The PDK used here is IHP SG13G2 with a modified .lib file: the timing, capacitance and power values were changed, while the .lef, .gds and wire RC files are unchanged. All results below are for the modified .lib, and differ from what the original PDK gives.

`src/rtl/intdiv_ctrl_if.sv`:
```
// intdiv_ctrl_if: request, datapath-status and control-strobe bundle of the SD2 divider sequencer.
interface intdiv_ctrl_if #(parameter int CW = 5);
    logic          start;
    logic          xmsb;
    logic          ymsb;
    logic          y_zero;
    logic          padj_in;
    logic          seladj_in;
    logic          busy;
    logic          load_en;
    logic          iter_en;
    logic [CW-1:0] step;
    logic          adj_en;
    logic          padj;
    logic          seladj;
    logic          xmsb_q;
    logic          ymsb_q;
    logic          done;
    logic          err;
    modport master (
        output start, xmsb, ymsb, y_zero, padj_in, seladj_in,
        input  busy, load_en, iter_en, step, adj_en, padj, seladj, xmsb_q, ymsb_q, done, err
    );
    modport slave (
        input  start, xmsb, ymsb, y_zero, padj_in, seladj_in,
        output busy, load_en, iter_en, step, adj_en, padj, seladj, xmsb_q, ymsb_q, done, err
    );
endinterface

```
`src/rtl/intdiv_ctrl.sv`:
```
// intdiv_ctrl: sequencer for an N-digit SD2 integer divider (load, N iterations, adjust, done).
module intdiv_ctrl #(
    parameter int N  = 16,
    parameter int CW = 5
) (
    input logic         clk,
    input logic         rst,
    intdiv_ctrl_if.slave d
);
    typedef enum logic [2:0] {IDLE, LOAD, ITER, ADJ, DONE} state_t;
    state_t        state, nxt;
    logic [CW-1:0] step_q;
    logic          padj_q, seladj_q, err_q, xq, yq;
    always_ff @(posedge clk)
        if (rst) state <= IDLE;
        else state <= nxt;
    always_comb begin
        nxt = state;
        case (state)
            IDLE:    nxt = d.start ? LOAD : IDLE;
            LOAD:    nxt = d.y_zero ? DONE : ITER;
            ITER:    nxt = (step_q == '0) ? ADJ : ITER;
            ADJ:     nxt = DONE;
            default: nxt = IDLE;
        endcase
    end
    always_ff @(posedge clk) begin
        if (rst) begin
            step_q   <= '0;
            padj_q   <= 1'b0;
            seladj_q <= 1'b0;
            err_q    <= 1'b0;
            xq       <= 1'b0;
            yq       <= 1'b0;
        end else begin
            if (state == IDLE && d.start) begin
                xq <= d.xmsb;
                yq <= d.ymsb;
            end
            if (state == LOAD) begin
                step_q   <= d.y_zero ? '0 : CW'(N - 1);
                err_q    <= d.y_zero;
                padj_q   <= 1'b0;
                seladj_q <= 1'b0;
            end
            // step parks at 0 on the final digit so it never wraps
            if (state == ITER && step_q != '0) step_q <= step_q - 1'b1;
            if (state == ADJ) begin
                padj_q   <= d.padj_in;
                seladj_q <= d.seladj_in;
            end
        end
    end
    assign d.busy    = state == LOAD || state == ITER || state == ADJ;
    assign d.load_en = state == LOAD;
    assign d.iter_en = state == ITER;
    assign d.adj_en  = state == ADJ;
    assign d.done    = state == DONE;
    assign d.step    = step_q;
    assign d.padj    = padj_q;
    assign d.seladj  = seladj_q;
    assign d.err     = err_q;
    assign d.xmsb_q  = xq;
    assign d.ymsb_q  = yq;
endmodule

```
`src/flat_wrapper.sv`:
```
// flat-port wrapper written by rule: the top's interface ports become plain ports
module intdiv_ctrl_flat 
#(
    parameter int N  = 16,
    parameter int CW = 5
)
  (clk, rst, d_start, d_xmsb, d_ymsb, d_y_zero, d_padj_in, d_seladj_in, d_busy, d_load_en, d_iter_en, d_step, d_adj_en, d_padj, d_seladj, d_xmsb_q, d_ymsb_q, d_done, d_err);
  intdiv_ctrl_if #(.CW(CW)) d_i ();
  input logic clk;
  input logic rst;
  input wire logic [$bits(d_i.start)-1:0] d_start;
  input wire logic [$bits(d_i.xmsb)-1:0] d_xmsb;
  input wire logic [$bits(d_i.ymsb)-1:0] d_ymsb;
  input wire logic [$bits(d_i.y_zero)-1:0] d_y_zero;
  input wire logic [$bits(d_i.padj_in)-1:0] d_padj_in;
  input wire logic [$bits(d_i.seladj_in)-1:0] d_seladj_in;
  output wire logic [$bits(d_i.busy)-1:0] d_busy;
  output wire logic [$bits(d_i.load_en)-1:0] d_load_en;
  output wire logic [$bits(d_i.iter_en)-1:0] d_iter_en;
  output wire logic [$bits(d_i.step)-1:0] d_step;
  output wire logic [$bits(d_i.adj_en)-1:0] d_adj_en;
  output wire logic [$bits(d_i.padj)-1:0] d_padj;
  output wire logic [$bits(d_i.seladj)-1:0] d_seladj;
  output wire logic [$bits(d_i.xmsb_q)-1:0] d_xmsb_q;
  output wire logic [$bits(d_i.ymsb_q)-1:0] d_ymsb_q;
  output wire logic [$bits(d_i.done)-1:0] d_done;
  output wire logic [$bits(d_i.err)-1:0] d_err;
  assign d_i.start = d_start;
  assign d_i.xmsb = d_xmsb;
  assign d_i.ymsb = d_ymsb;
  assign d_i.y_zero = d_y_zero;
  assign d_i.padj_in = d_padj_in;
  assign d_i.seladj_in = d_seladj_in;
  assign d_busy = d_i.busy;
  assign d_load_en = d_i.load_en;
  assign d_iter_en = d_i.iter_en;
  assign d_step = d_i.step;
  assign d_adj_en = d_i.adj_en;
  assign d_padj = d_i.padj;
  assign d_seladj = d_i.seladj;
  assign d_xmsb_q = d_i.xmsb_q;
  assign d_ymsb_q = d_i.ymsb_q;
  assign d_done = d_i.done;
  assign d_err = d_i.err;
  intdiv_ctrl #(.N(N), .CW(CW)) u_core (.clk(clk), .rst(rst), .d(d_i));
endmodule
```
`config.mk`:
```
export PLATFORM = ihp-sg13g2
export DESIGN_NAME = intdiv_ctrl_flat
export DESIGN_NICKNAME = d
export VERILOG_FILES = /design/src/rtl/intdiv_ctrl_if.sv /design/src/rtl/intdiv_ctrl.sv /design/src/flat_wrapper.sv
export SDC_FILE = /design/constraint.sdc
export NUM_CORES = 1
export LEC_CHECK = 0
export BUFFER_PORTS_ARGS = -buffer_cell sg13g2_buf_2
export CORE_MARGIN = 22
export CORE_UTILIZATION = 25
export DETAILED_ROUTE_END_ITERATION = 8
export GPL_ROUTABILITY_DRIVEN = 0
export LIB_FILES = /design/modified/sg13g2_stdcell_typ_1p20V_25C.lib
export PLACE_DENSITY = 0.52
export RECOVER_POWER = 25
export SYNTH_ARGS = -nofsm -noshare
export SYNTH_HDL_FRONTEND = slang
export SYNTH_SLANG_ARGS = --single-unit
```
`constraint.sdc`:
```
create_clock -name clk -period 1.84 [get_ports clk]
set_input_delay 0.368 -clock clk [delete_from_list [all_inputs] [get_ports clk]]
set_output_delay 0.368 -clock clk [all_outputs]
set_load 0.02 [all_outputs]
```
`ihp-sg13g2_excerpts/config.mk`:
```
# From ihp-sg13g2/config.mk (excerpt)
# The design's config.mk overrides what is set with ?=.
export DONT_USE_CELLS += \
sg13g2_lgcp_1 \
sg13g2_sighold \
sg13g2_slgcp_1 \
sg13g2_dfrbp_2
export IO_PLACER_V ?= Metal2
export IO_PLACER_H ?= Metal3
export CORE_MARGIN ?= 17.5
export PLACE_DENSITY ?= 0.65
export MIN_ROUTING_LAYER    ?= Metal2
export MAX_ROUTING_LAYER    ?= Metal5
```
`ihp-sg13g2_excerpts/tech.lef`:
```
# From ihp-sg13g2/lef/sg13g2_tech.lef (excerpt)
LAYER Metal1
  TYPE ROUTING ;
  DIRECTION HORIZONTAL ;
  PITCH 0.42 ;
  WIDTH 0.16 ;
END Metal1
LAYER Metal2
  TYPE ROUTING ;
  DIRECTION VERTICAL ;
  PITCH 0.48 ;
  WIDTH 0.20 ;
END Metal2
LAYER Metal3
  TYPE ROUTING ;
  DIRECTION HORIZONTAL ;
  PITCH 0.42 ;
  WIDTH 0.20 ;
END Metal3
LAYER Metal4
  TYPE ROUTING ;
  DIRECTION VERTICAL ;
  PITCH 0.48 ;
  WIDTH 0.20 ;
END Metal4
LAYER Metal5
  TYPE ROUTING ;
  DIRECTION HORIZONTAL ;
  PITCH 0.42 ;
  WIDTH 0.20 ;
END Metal5
# From ihp-sg13g2/lef/sg13g2_stdcell.lef (excerpt)
SITE CoreSite
  CLASS CORE ;
  SIZE 0.48 BY 3.78 ;
END CoreSite
```
`ihp-sg13g2_excerpts/setRC.tcl`:
```
# From ihp-sg13g2/setRC.tcl (excerpt)
# Resistance in kohm and capacitance in pF, per um of wire. Final timing uses extracted values instead.
set_layer_rc -layer Metal2 -resistance 2.53519E-03 -capacitance 1.69121E-04
set_layer_rc -layer Metal3 -resistance 1.54329E-03 -capacitance 1.82832E-04
set_layer_rc -layer Metal4 -resistance 6.31424E-04 -capacitance 1.66454E-04
set_layer_rc -layer Metal5 -resistance 6.84051E-04 -capacitance 8.57431E-05
set_wire_rc -signal -resistance 2.07259E-03 -capacitance 1.73072E-04
set_wire_rc -clock -resistance 2.48603E-03 -capacitance 1.44812E-04
```
`ihp-sg13g2_excerpts/modified/cells.lib`:
```
/* Modified .lib (not the original IHP SG13G2 values) */
/* An excerpt, not the whole library; the values are the modified ones that the flow read. It holds,
   for a selection of cell families, the type with the most instances after synthesis. Some cells of
   the worst setup path after synthesis are included. Delay tables are given for some arcs of that
   path, cut to the rows and columns near its slews and loads. The other tables are samples, cut to
   their first index points. Everything else is left out. */
/* /design/modified/sg13g2_stdcell_typ_1p20V_25C.lib (modified) */
library (sg13g2_stdcell_typ_1p20V_25C) {
  delay_model : table_lookup;
  capacitive_load_unit (1,pf);
  leakage_power_unit : "1pW";
  time_unit : "1ns";
  voltage_unit : "1V";
  input_threshold_pct_fall : 50;
  input_threshold_pct_rise : 50;
  nom_voltage : 1.2;
  output_threshold_pct_fall : 50;
  output_threshold_pct_rise : 50;
  slew_lower_threshold_pct_fall : 20;
  slew_lower_threshold_pct_rise : 20;
  slew_upper_threshold_pct_fall : 80;
  slew_upper_threshold_pct_rise : 80;
  power_lut_template (POWER_7x7ds1) {
    variable_1 : input_transition_time;
    variable_2 : total_output_net_capacitance;
  }
  lu_table_template (TIMING_DELAY_7x7ds1) {
    variable_1 : input_net_transition;
    variable_2 : total_output_net_capacitance;
  }
  power_lut_template (passive_POWER_7x1ds1) {
    variable_1 : input_transition_time;
  }
  cell (sg13g2_a21oi_1) {
    area : 9.072;
    cell_leakage_power : 99.595;
    pin (Y) {
      direction : "output";
      function : "!((A1*A2)+B1)";
      timing () {
        related_pin : "A1";
        timing_sense : negative_unate;
        timing_type : combinational;
        cell_rise (TIMING_DELAY_7x7ds1) {
          index_1 ("0.0186, 0.0966");
          index_2 ("0.001, 0.0234, 0.039");
          values ( \
            "0.0544158, 0.207295, 0.311734", \
            "0.0842714, 0.244948, 0.349878" \
          );
        }
      }
    }
    pin (A1) {
      direction : "input";
      capacitance : 0.00220016;
    }
    pin (A2) {
      direction : "input";
      capacitance : 0.00222613;
    }
    pin (B1) {
      direction : "input";
      capacitance : 0.00210115;
    }
  }
  cell (sg13g2_and2_1) {
    area : 9.072;
    cell_leakage_power : 78.4377;
    pin (X) {
      direction : "output";
      function : "(A*B)";
      timing () {
        related_pin : "B";
        timing_sense : positive_unate;
        timing_type : combinational;
        cell_rise (TIMING_DELAY_7x7ds1) {
          index_1 ("0.0966, 0.174");
          index_2 ("0.001, 0.0234, 0.039");
          values ( \
            "0.168958, 0.284547, 0.357", \
            "0.203948, 0.321525, 0.394072" \
          );
        }
      }
    }
    pin (A) {
      direction : "input";
      capacitance : 0.00203405;
    }
    pin (B) {
      direction : "input";
      capacitance : 0.0020289;
    }
  }
  cell (sg13g2_buf_8) {
    area : 23.5872;
    cell_leakage_power : 311.711;
    pin (X) {
      direction : "output";
      function : "A";
      timing () {
        related_pin : "A";
        timing_sense : positive_unate;
        timing_type : combinational;
        cell_rise (TIMING_DELAY_7x7ds1) {
          index_1 ("0.0186, 0.0966, 0.174");
          index_2 ("0.001, 0.1872");
          values ( \
            "0.0525182, 0.120988", \
            "0.0880578, 0.157633", \
            "0.111179, 0.182601" \
          );
        }
      }
    }
    pin (A) {
      direction : "input";
      capacitance : 0.00848012;
    }
  }
  cell (sg13g2_dfrbpq_1) {
    area : 48.9888;
    cell_leakage_power : 377.782;
    pin (Q) {
      direction : "output";
      function : "IQ";
      timing () {
        related_pin : "CLK";
        timing_sense : non_unate;
        timing_type : rising_edge;
        cell_rise (TIMING_DELAY_7x7ds1) {
          index_1 ("0.0186, 0.0966");
          index_2 ("0.001, 0.0234, 0.039");
          values ( \
            "0.17038, 0.241496, 0.28871", \
            "0.211332, 0.283075, 0.330416" \
          );
        }
      }
    }
    pin (CLK) {
      direction : "input";
      capacitance : 0.00202187;
      internal_power () {
        rise_power (passive_POWER_7x1ds1) {
          index_1 ("0.0186, 0.0966, 0.174");
          values ( \
            "0.0106049, 0.0102341, 0.0102594" \
          );
        }
      }
    }
    pin (D) {
      direction : "input";
      capacitance : 0.00103632;
    }
    pin (RESET_B) {
      direction : "input";
      capacitance : 0.00371326;
    }
    ff (IQ,IQN) {
      clear : "RESET_B'";
      clocked_on : "CLK";
      next_state : "D";
    }
  }
  cell (sg13g2_inv_1) {
    area : 5.4432;
    cell_leakage_power : 44.1022;
    pin (Y) {
      direction : "output";
      function : "!(A)";
      timing () {
        related_pin : "A";
        timing_sense : negative_unate;
        timing_type : combinational;
        cell_rise (TIMING_DELAY_7x7ds1) {
          index_1 ("0.0186, 0.0966, 0.174");
          index_2 ("0.001, 0.0234");
          values ( \
            "0.0351656, 0.145174", \
            "0.0681151, 0.217818", \
            "0.0845754, 0.275361" \
          );
        }
      }
    }
    pin (A) {
      direction : "input";
      capacitance : 0.00275275;
    }
  }
  cell (sg13g2_mux2_1) {
    area : 18.144;
    cell_leakage_power : 118.243;
    pin (X) {
      direction : "output";
      function : "(!S*A0)+(S*A1)";
      timing () {
        related_pin : "A0";
        timing_sense : positive_unate;
        timing_type : combinational;
        cell_rise (TIMING_DELAY_7x7ds1) {
          index_1 ("0.0186, 0.0966");
          index_2 ("0.001, 0.0234");
          values ( \
            "0.074652, 0.141382", \
            "0.108209, 0.175254" \
          );
        }
      }
    }
    pin (A0) {
      direction : "input";
      capacitance : 0.00214102;
    }
    pin (A1) {
      direction : "input";
      capacitance : 0.00222115;
    }
    pin (S) {
      direction : "input";
      capacitance : 0.00388874;
    }
  }
  cell (sg13g2_nand3_1) {
    area : 9.072;
    cell_leakage_power : 54.0546;
    pin (Y) {
      direction : "output";
      function : "!(A*B*C)";
      timing () {
        related_pin : "A";
        timing_sense : negative_unate;
        timing_type : combinational;
        cell_rise (TIMING_DELAY_7x7ds1) {
          index_1 ("0.0186, 0.0966");
          index_2 ("0.001, 0.0234");
          values ( \
            "0.0274119, 0.0956443", \
            "0.0527448, 0.141634" \
          );
        }
      }
      internal_power () {
        related_pin : "C";
        rise_power (POWER_7x7ds1) {
          index_1 ("0.0186, 0.0966");
          index_2 ("0.001, 0.0234, 0.039");
          values ( \
            "0.0021421, 0.00215296, 0.00211687", \
            "0.00194873, 0.00205578, 0.0020505" \
          );
        }
      }
    }
    pin (A) {
      direction : "input";
      capacitance : 0.00279338;
    }
    pin (B) {
      direction : "input";
      capacitance : 0.00291921;
    }
    pin (C) {
      direction : "input";
      capacitance : 0.00288979;
    }
  }
  cell (sg13g2_nor2_1) {
    area : 7.2576;
    cell_leakage_power : 59.7049;
    pin (Y) {
      direction : "output";
      function : "!(A+B)";
    }
    pin (A) {
      direction : "input";
      capacitance : 0.00307109;
    }
    pin (B) {
      direction : "input";
      capacitance : 0.00294825;
    }
  }
  cell (sg13g2_nor2b_1) {
    area : 9.072;
    pin (Y) {
      direction : "output";
      function : "!(A+!B_N)";
      timing () {
        related_pin : "B_N";
        timing_sense : positive_unate;
        timing_type : combinational;
        cell_rise (TIMING_DELAY_7x7ds1) {
          index_1 ("0.0966, 0.174");
          index_2 ("0.001, 0.0234, 0.039");
          values ( \
            "0.125461, 0.282012, 0.389197", \
            "0.151117, 0.307884, 0.415029" \
          );
        }
      }
    }
    pin (A) {
      direction : "input";
      capacitance : 0.00295271;
    }
    pin (B_N) {
      direction : "input";
      capacitance : 0.00228859;
    }
  }
  cell (sg13g2_o21ai_1) {
    area : 9.072;
    cell_leakage_power : 82.316;
    pin (Y) {
      direction : "output";
      function : "!((A1+A2)*B1)";
      timing () {
        related_pin : "A1";
        timing_sense : negative_unate;
        timing_type : combinational;
        cell_rise (TIMING_DELAY_7x7ds1) {
          index_1 ("0.0186, 0.0966, 0.174");
          index_2 ("0.001, 0.0234, 0.039");
          values ( \
            "0.062831, 0.210209, 0.311125", \
            "0.0896274, 0.24067, 0.341852", \
            "0.107051, 0.266739, 0.368291" \
          );
        }
      }
      internal_power () {
        related_pin : "B1";
        rise_power (POWER_7x7ds1) {
          index_1 ("0.0186, 0.0966");
          index_2 ("0.001, 0.0234");
          values ( \
            "0.00134639, 0.00175468", \
            "0.00122446, 0.00156704" \
          );
        }
      }
    }
    pin (A1) {
      direction : "input";
      capacitance : 0.00249495;
    }
    pin (A2) {
      direction : "input";
      capacitance : 0.00247204;
    }
    pin (B1) {
      direction : "input";
      capacitance : 0.00237513;
    }
  }
  cell (sg13g2_or4_1) {
    area : 14.5152;
    cell_leakage_power : 121.627;
    pin (X) {
      direction : "output";
      function : "(A+B+C+D)";
      timing () {
        related_pin : "A";
        timing_sense : positive_unate;
        timing_type : combinational;
        cell_rise (TIMING_DELAY_7x7ds1) {
          index_1 ("0.0186, 0.0966");
          index_2 ("0.001, 0.0234");
          values ( \
            "0.107404, 0.218134", \
            "0.175902, 0.286388" \
          );
        }
      }
    }
    pin (A) {
      direction : "input";
      capacitance : 0.00214792;
    }
    pin (B) {
      direction : "input";
      capacitance : 0.00207263;
    }
    pin (C) {
      direction : "input";
      capacitance : 0.00204544;
    }
    pin (D) {
      direction : "input";
      capacitance : 0.0019773;
    }
  }
  cell (sg13g2_tiehi) {
    area : 7.2576;
    cell_leakage_power : 30.775;
    pin (L_HI) {
      direction : "output";
      function : "1";
    }
  }
  cell (sg13g2_xor2_1) {
    area : 14.5152;
    cell_leakage_power : 179.272;
    pin (X) {
      direction : "output";
      function : "(A^B)";
      timing () {
        related_pin : "A";
        timing_sense : non_unate;
        timing_type : combinational;
        cell_rise (TIMING_DELAY_7x7ds1) {
          index_1 ("0.0186, 0.0966, 0.174");
          index_2 ("0.001, 0.0234, 0.039");
          values ( \
            "0.0939619, 0.305067, 0.449653", \
            "0.139743, 0.358027, 0.503083", \
            "0.16776, 0.402608, 0.548878" \
          );
        }
      }
    }
    pin (A) {
      direction : "input";
      capacitance : 0.00407914;
    }
    pin (B) {
      direction : "input";
      capacitance : 0.00364628;
    }
  }
}
```
Results with the modified .lib:
Yosys cells after proc, flatten, opt, wreduce, memory -nomap -nowiden

Index checks and enable logic that the tools add are counted.

Flip-flop bits (word level): 13
Bits in latches: 0
Memory bits (writable): 0
Bits in read-only memories: 0
Bits of input ports: 8
Output and inout bits: 15
Memories: 0

$add $sub $neg: 1
$mul: 0
Divide/modulo/power cells: 0
Magnitude comparators: 0
Eq/ne operators: 4
Shifts and indexed selects: 0
Mux-type cells: 10
Bitwise operators: 0
Reduce and logical (&&, ||, !) cells: 9

Operators by type and width:

| kind                                                               | number |
|---|---|
| 3-bit one-hot mux with 4 select lines                              | 1 |
| 5-bit two-way mux                                                  | 2 |
| 3-bit by 2-bit == test with 1-bit output, second input constant    | 2 |
| 5-bit zero test                                                    | 1 |
| 1-bit two-way mux                                                  | 5 |
| 5-bit nonzero test                                                 | 1 |
| 5-bit by 1-bit subtractor with 5-bit output, second input constant | 1 |
| 4-bit two-way mux                                                  | 1 |
| 2-bit nonzero test                                                 | 2 |
| 3-bit by 1-bit == test with 1-bit output, second input constant    | 1 |
| 3-bit == test, second input constant                               | 1 |
| 3-bit zero test                                                    | 1 |
| 3-bit two-way mux                                                  | 1 |
| 1-bit logical AND                                                  | 2 |
| 1-bit logical OR                                                   | 2 |

Logic depth before layout (Yosys ltp)

Depth after elaboration: 3
Depth in mapped cells: 5
Mapped depth without buffers: 4

Worst setup path before layout

Ideal clock, no wire load.

Path type: register to output
Start point: register u_core.state[0]
End point: output d_adj_en
Arrival time: 0.715 ns
Slack: 0.757 ns
Stages on the path, launching flop included: 3
Path buffers: 0
Path through: dfrbpq_1 -> nor2b_1 -> and2_1

Cells in the longest elaborated chain, start to end: 1

Ends and longest elaborated chain:

| element                                  | line               | text |
|---|---|---|
| from (decl)                              | intdiv_ctrl.sv:11  | `state_t state, nxt;` |
| from (signal assigned)                   | intdiv_ctrl.sv:16  | `else state <= nxt;` |
| 3-bit by 2-bit == test with 1-bit output | intdiv_ctrl.sv:57  | `assign d.adj_en = state == ADJ;` |
| to (decl)                                | flat_wrapper.sv:21 | `output wire logic [$bits(d_i.adj_en)-1:0] d_adj_en;` |

No other way between the ends.

Worst setup path after layout

Same ends and word-level chain as after synthesis.

Cells and area after synthesis, for the excerpt's cell types

Cells by type:

| cell type        | number | total area (sq um) |
|---|---|---|
| dfrbpq_1         | 13     | 636.9 |
| o21ai_1          | 10     | 90.7 |
| nand3_1          | 8      | 72.6 |
| a21oi_1          | 7      | 63.5 |
| nor2_1           | 7      | 50.8 |
| and2_1           | 6      | 54.4 |
| nor2b_1          | 3      | 27.2 |
| inv_1            | 3      | 16.3 |
| buf_8            | 2      | 47.2 |
| mux2_1           | 2      | 36.3 |
| or4_1            | 1      | 14.5 |
| xor2_1           | 1      | 14.5 |
| tiehi            | 1      | 7.3 |
| other types (15) | 22     | 244.9 |
| total            | 86     | 1377.1 |

Slew, load and delay along the worst setup path after synthesis

Ideal clock, no wire load.

Path type: register to output
Launch clock arrival: 0.0000 ns

Arcs:

| cell type | timing arc | edges      | slew at the input (ns) | load (pF) | cell delay (ns) | output arrival (ns) |
|---|---|---|---|---|---|---|
| dfrbpq_1  | CLK->Q     | rise->rise | 0.0000                 | 0.0307    | 0.2536          | 0.2536 |
| nor2b_1   | B_N->Y     | rise->rise | 0.1442                 | 0.0081    | 0.1908          | 0.4445 |
| and2_1    | B->X       | rise->rise | 0.1030                 | 0.0200    | 0.2701          | 0.7145 |

Arrival time: 0.7145 ns
Required time: 1.4720 ns
Slack: 0.7575 ns

Results with the modified .lib:
==> impl_metrics.toml <==
[synth]
synth.ff_latch_count = 13
synth_compound_gate_area_share_pct = 15.9
synth_top_cell_area_share_pct = 46.2
synth_most_common_cell = "sg13g2_dfrbpq_1"
yosys.area_share.xor_xnor_pct = 1.05
post_synthesis_cell_count = 86
yosys.area.top_type = "sg13g2_dfrbpq_1"
synth.lib_cells_used.distinct = 28
synth_comb_area_leader = "simple AND/OR/NAND/NOR gates"
area_of_the_mapped_netlist_um2 = 1380
yosys-mux-area-fraction_pct = 2.64
top_post_synthesis_cells_by_area = "sg13g2_dfrbpq_1 46%, sg13g2_o21ai_1 6.6%, sg13g2_nand3_1 5.3%"
synth_simple_gate_area_share_pct = 27.1
yosys-top-cells-count = "13 x sg13g2_dfrbpq_1, 10 x sg13g2_o21ai_1, 8 x sg13g2_nand3_1, 7 x sg13g2_a21oi_1, 7 x sg13g2_nor2_1"
ys.warnings.count = 1
ys_seq_area_share_pct = 46.2
syn_area_per_cell_um2 = 16.0
ys_dominant_reg_cell = "sg13g2_dfrbpq_1"

[global_route]
grt_pass1_vias = 745
gr-usage-all-layers_pct = 2.93
grt_overflow_total = 0
antenna_found_initial = 0
pin_count_of_the_biggest_net_entering_global_routing = 9
grt_pass1_wl_um = 4570

[timing]
tightestPinTransition_ns = 0.248
fanout_violations = 0
rsz0062_at_grt = "false"
timing.fmax_ghz = 0.714
fin_tns_setup_ns = 0
min_tclk_post_route_ns = 1.40
post-route-period-util_pct = 76.2
fin_skew_ns = 0.000882
drv_slew = 0
final.setup.worst_slack_ns = 0.439
max-slew-margin-rel_pct = 90.1
timing.final.hold_violations = 0
setup_viol = 0

[layout]
layout.cells.non_filler = 125
fillers = 370
area_delta_synth_final_pct = 21.7
ff_latch_area_um2 = 637
final_core_util_pct = 31.6
antenna-diode-count = 0
drive_gt1_share_pct = 20.8
multiInputGateArea_um2 = 644
finish.net_count = 134

[worst_setup_path]
setup.worst_path.end_class = "primary output"
timing_worst_setup_path_type = "flip-flop to primary output"
worst-endpoint-required_ns = 1.47
cp_max_fo = 8
crit_path_cell_trace = "buf_1 > nor2b_1 > and2_1 > buf_2"
worst-r2r-setup-slack_ns = 0.70
worst_path_max_delay_cell = "sg13g2_dfrbpq_1"
path_buf_inv = 2
worst-endpoint-arrival_ns = 1.03
critical_path.max_stage_delay_ns = 0.21
critPathTopFamily = "simple AND/OR/NAND/NOR gates"
worstSetupStartpointType = "flip-flop"

[floorplan]
design.core.area_um2 = 5310
horiz_die_dim_um = 118
dieHeight_um = 118
tapcell.inserted = 0
floorplan.die_area_um2 = 14000
rows = 19
io-pin-count = 23
initial_utilization_pct = 25.9

[clocking]
insertion_delay_ns = 0.16
cts-root-to-sink-buffers = 2
cts_root_buf = "sg13g2_buf_4"
hold_buffers = 0
clkSlewWorstSetupHoldPaths_ns = 0.04
cts.htree.levels = 1
cts_sink_count = 13
cts.repair.resized = 0
cts_inserted_buffers = 3
clock_tree_from_tritoncts = "done"
post-cts-setup-buffer-count = 0

[power_and_ir_drop]
power_density_nw_per_um2 = 362
ir_worst_vdd_v = 0.00125
comb_power_share_pct = 15.5
int_pwr_uw = 489
power_leakage_nw = 124
power_switching_uw = 117
finalPower_uw = 606
share_clk_of_total_power_pct = 19.1
swShare_pct = 19.3
seq_power_share_pct = 65.3

[route]
drt-pass1-iter-count = 4
drtAntennaViolNets = 0
drt_drc_violations_left = 0
post_drt_via_cell_ratio = 5.58
finalWirelength_um = 2900
routedWlPerCell_um = 23.2
vias = 698
initialDrtViolationCount = 43

[placed_design]
post-place-ws_ns = 0.609
place.detailed.instances = 121
dp_hpwl_um = 2360
buffer_ports.inserted = 22

[job]
cap_viol_max_count = 0

[worst_hold_path]
holdCritPathClass = "flip-flop to flip-flop"

[status]
outcome = "completed"
sequential cells by signal (all words and copies together) (netlist names):
name / flops
u_core.d.step: 5
u_core.state: 3
u_core.d.err: 1
u_core.d.padj: 1
u_core.d.seladj: 1
u_core.d.xmsb_q: 1
u_core.d.ymsb_q: 1
layout by cell type, fill, tap and decap left out, types with 4 or more instances in the layout:
cell type / count
sg13g2_and2_1: 6
sg13g2_o21ai_1: 10
sg13g2_buf_1: 10
sg13g2_nor2_1: 7
sg13g2_a21oi_1: 7
sg13g2_buf_2: 16
sg13g2_dfrbpq_1: 13
sg13g2_nand2_1: 6
sg13g2_tiehi: 13
sg13g2_inv_1: 4
sg13g2_nand3_1: 8
cell type report:
class | instances | share of cell area, %
Multi-Input combinational cell | 65 | 38.4
Clock buffer | 4 | 3.03
Sequential cell | 13 | 38.0
Tie cell | 13 | 5.63
Inverter | 5 | 2.38
Timing Repair Buffer | 25 | 12.6
worst reg2reg max path, delay by kind of cell (launching register included):
kind | cells | stage delay [ns]
AO/OA/AOI/OAI | 2 | 0.22
AND/OR/NAND/NOR | 2 | 0.38
flip-flops | 1 | 0.25
buffers and inverters | 1 | 0.14
metrics by stage:
step,instance area [um^2],hold slack [ns]
6_report,1680,0.321
5_1_grt,1680,0.347
4_1_cts,1690,0.328
3_5_place_dp,1640,0.314
3_3_place_gp,1640,0.307
2_1_floorplan,1460,0.354
power by group through the flow:
stage	clock network (mW)	logic [mW]	registers, mW
after floorplan	0	0.0602	0.405
after global placement	0	0.0953	0.401
after detailed placement	0	0.0955	0.401
after CTS	0.125	0.0959	0.396
after global routing	0.132	0.104	0.397
final	0.116	0.0940	0.396
routing by layer:
metal | GRT usage (%) | routed length [um]
Metal2 | 7.27 | 1550
Metal3 | 4.74 | 1310
Metal4 | 0 | 33
Metal5 | 0 | 0
worst paths after layout:
path	depth (start not counted)	start	end
worst max-delay path	4	u_core.state[0]$_SDFF_PP0_	d_adj_en
worst min-delay path	2	u_core.d.padj$_SDFFE_PP0P_	u_core.d.padj$_SDFFE_PP0P_
worst max register to register	5	u_core.state[1]$_SDFF_PP0_	u_core.d.step[1]$_SDFFE_PP0P_
worst min register to register	2	u_core.d.padj$_SDFFE_PP0P_	u_core.d.padj$_SDFFE_PP0P_
logic make-up (layout without fill, tap and decap cells):
logic type	count (synthesis)	count (layout)
buf+inv	7	34
mux	2	2
compound gates	22	22
simple gates	40	40
other cells	1	13
flops	13	13
xor+xnor	1	1
No activity file was read; power rests on OpenSTA's default activity.
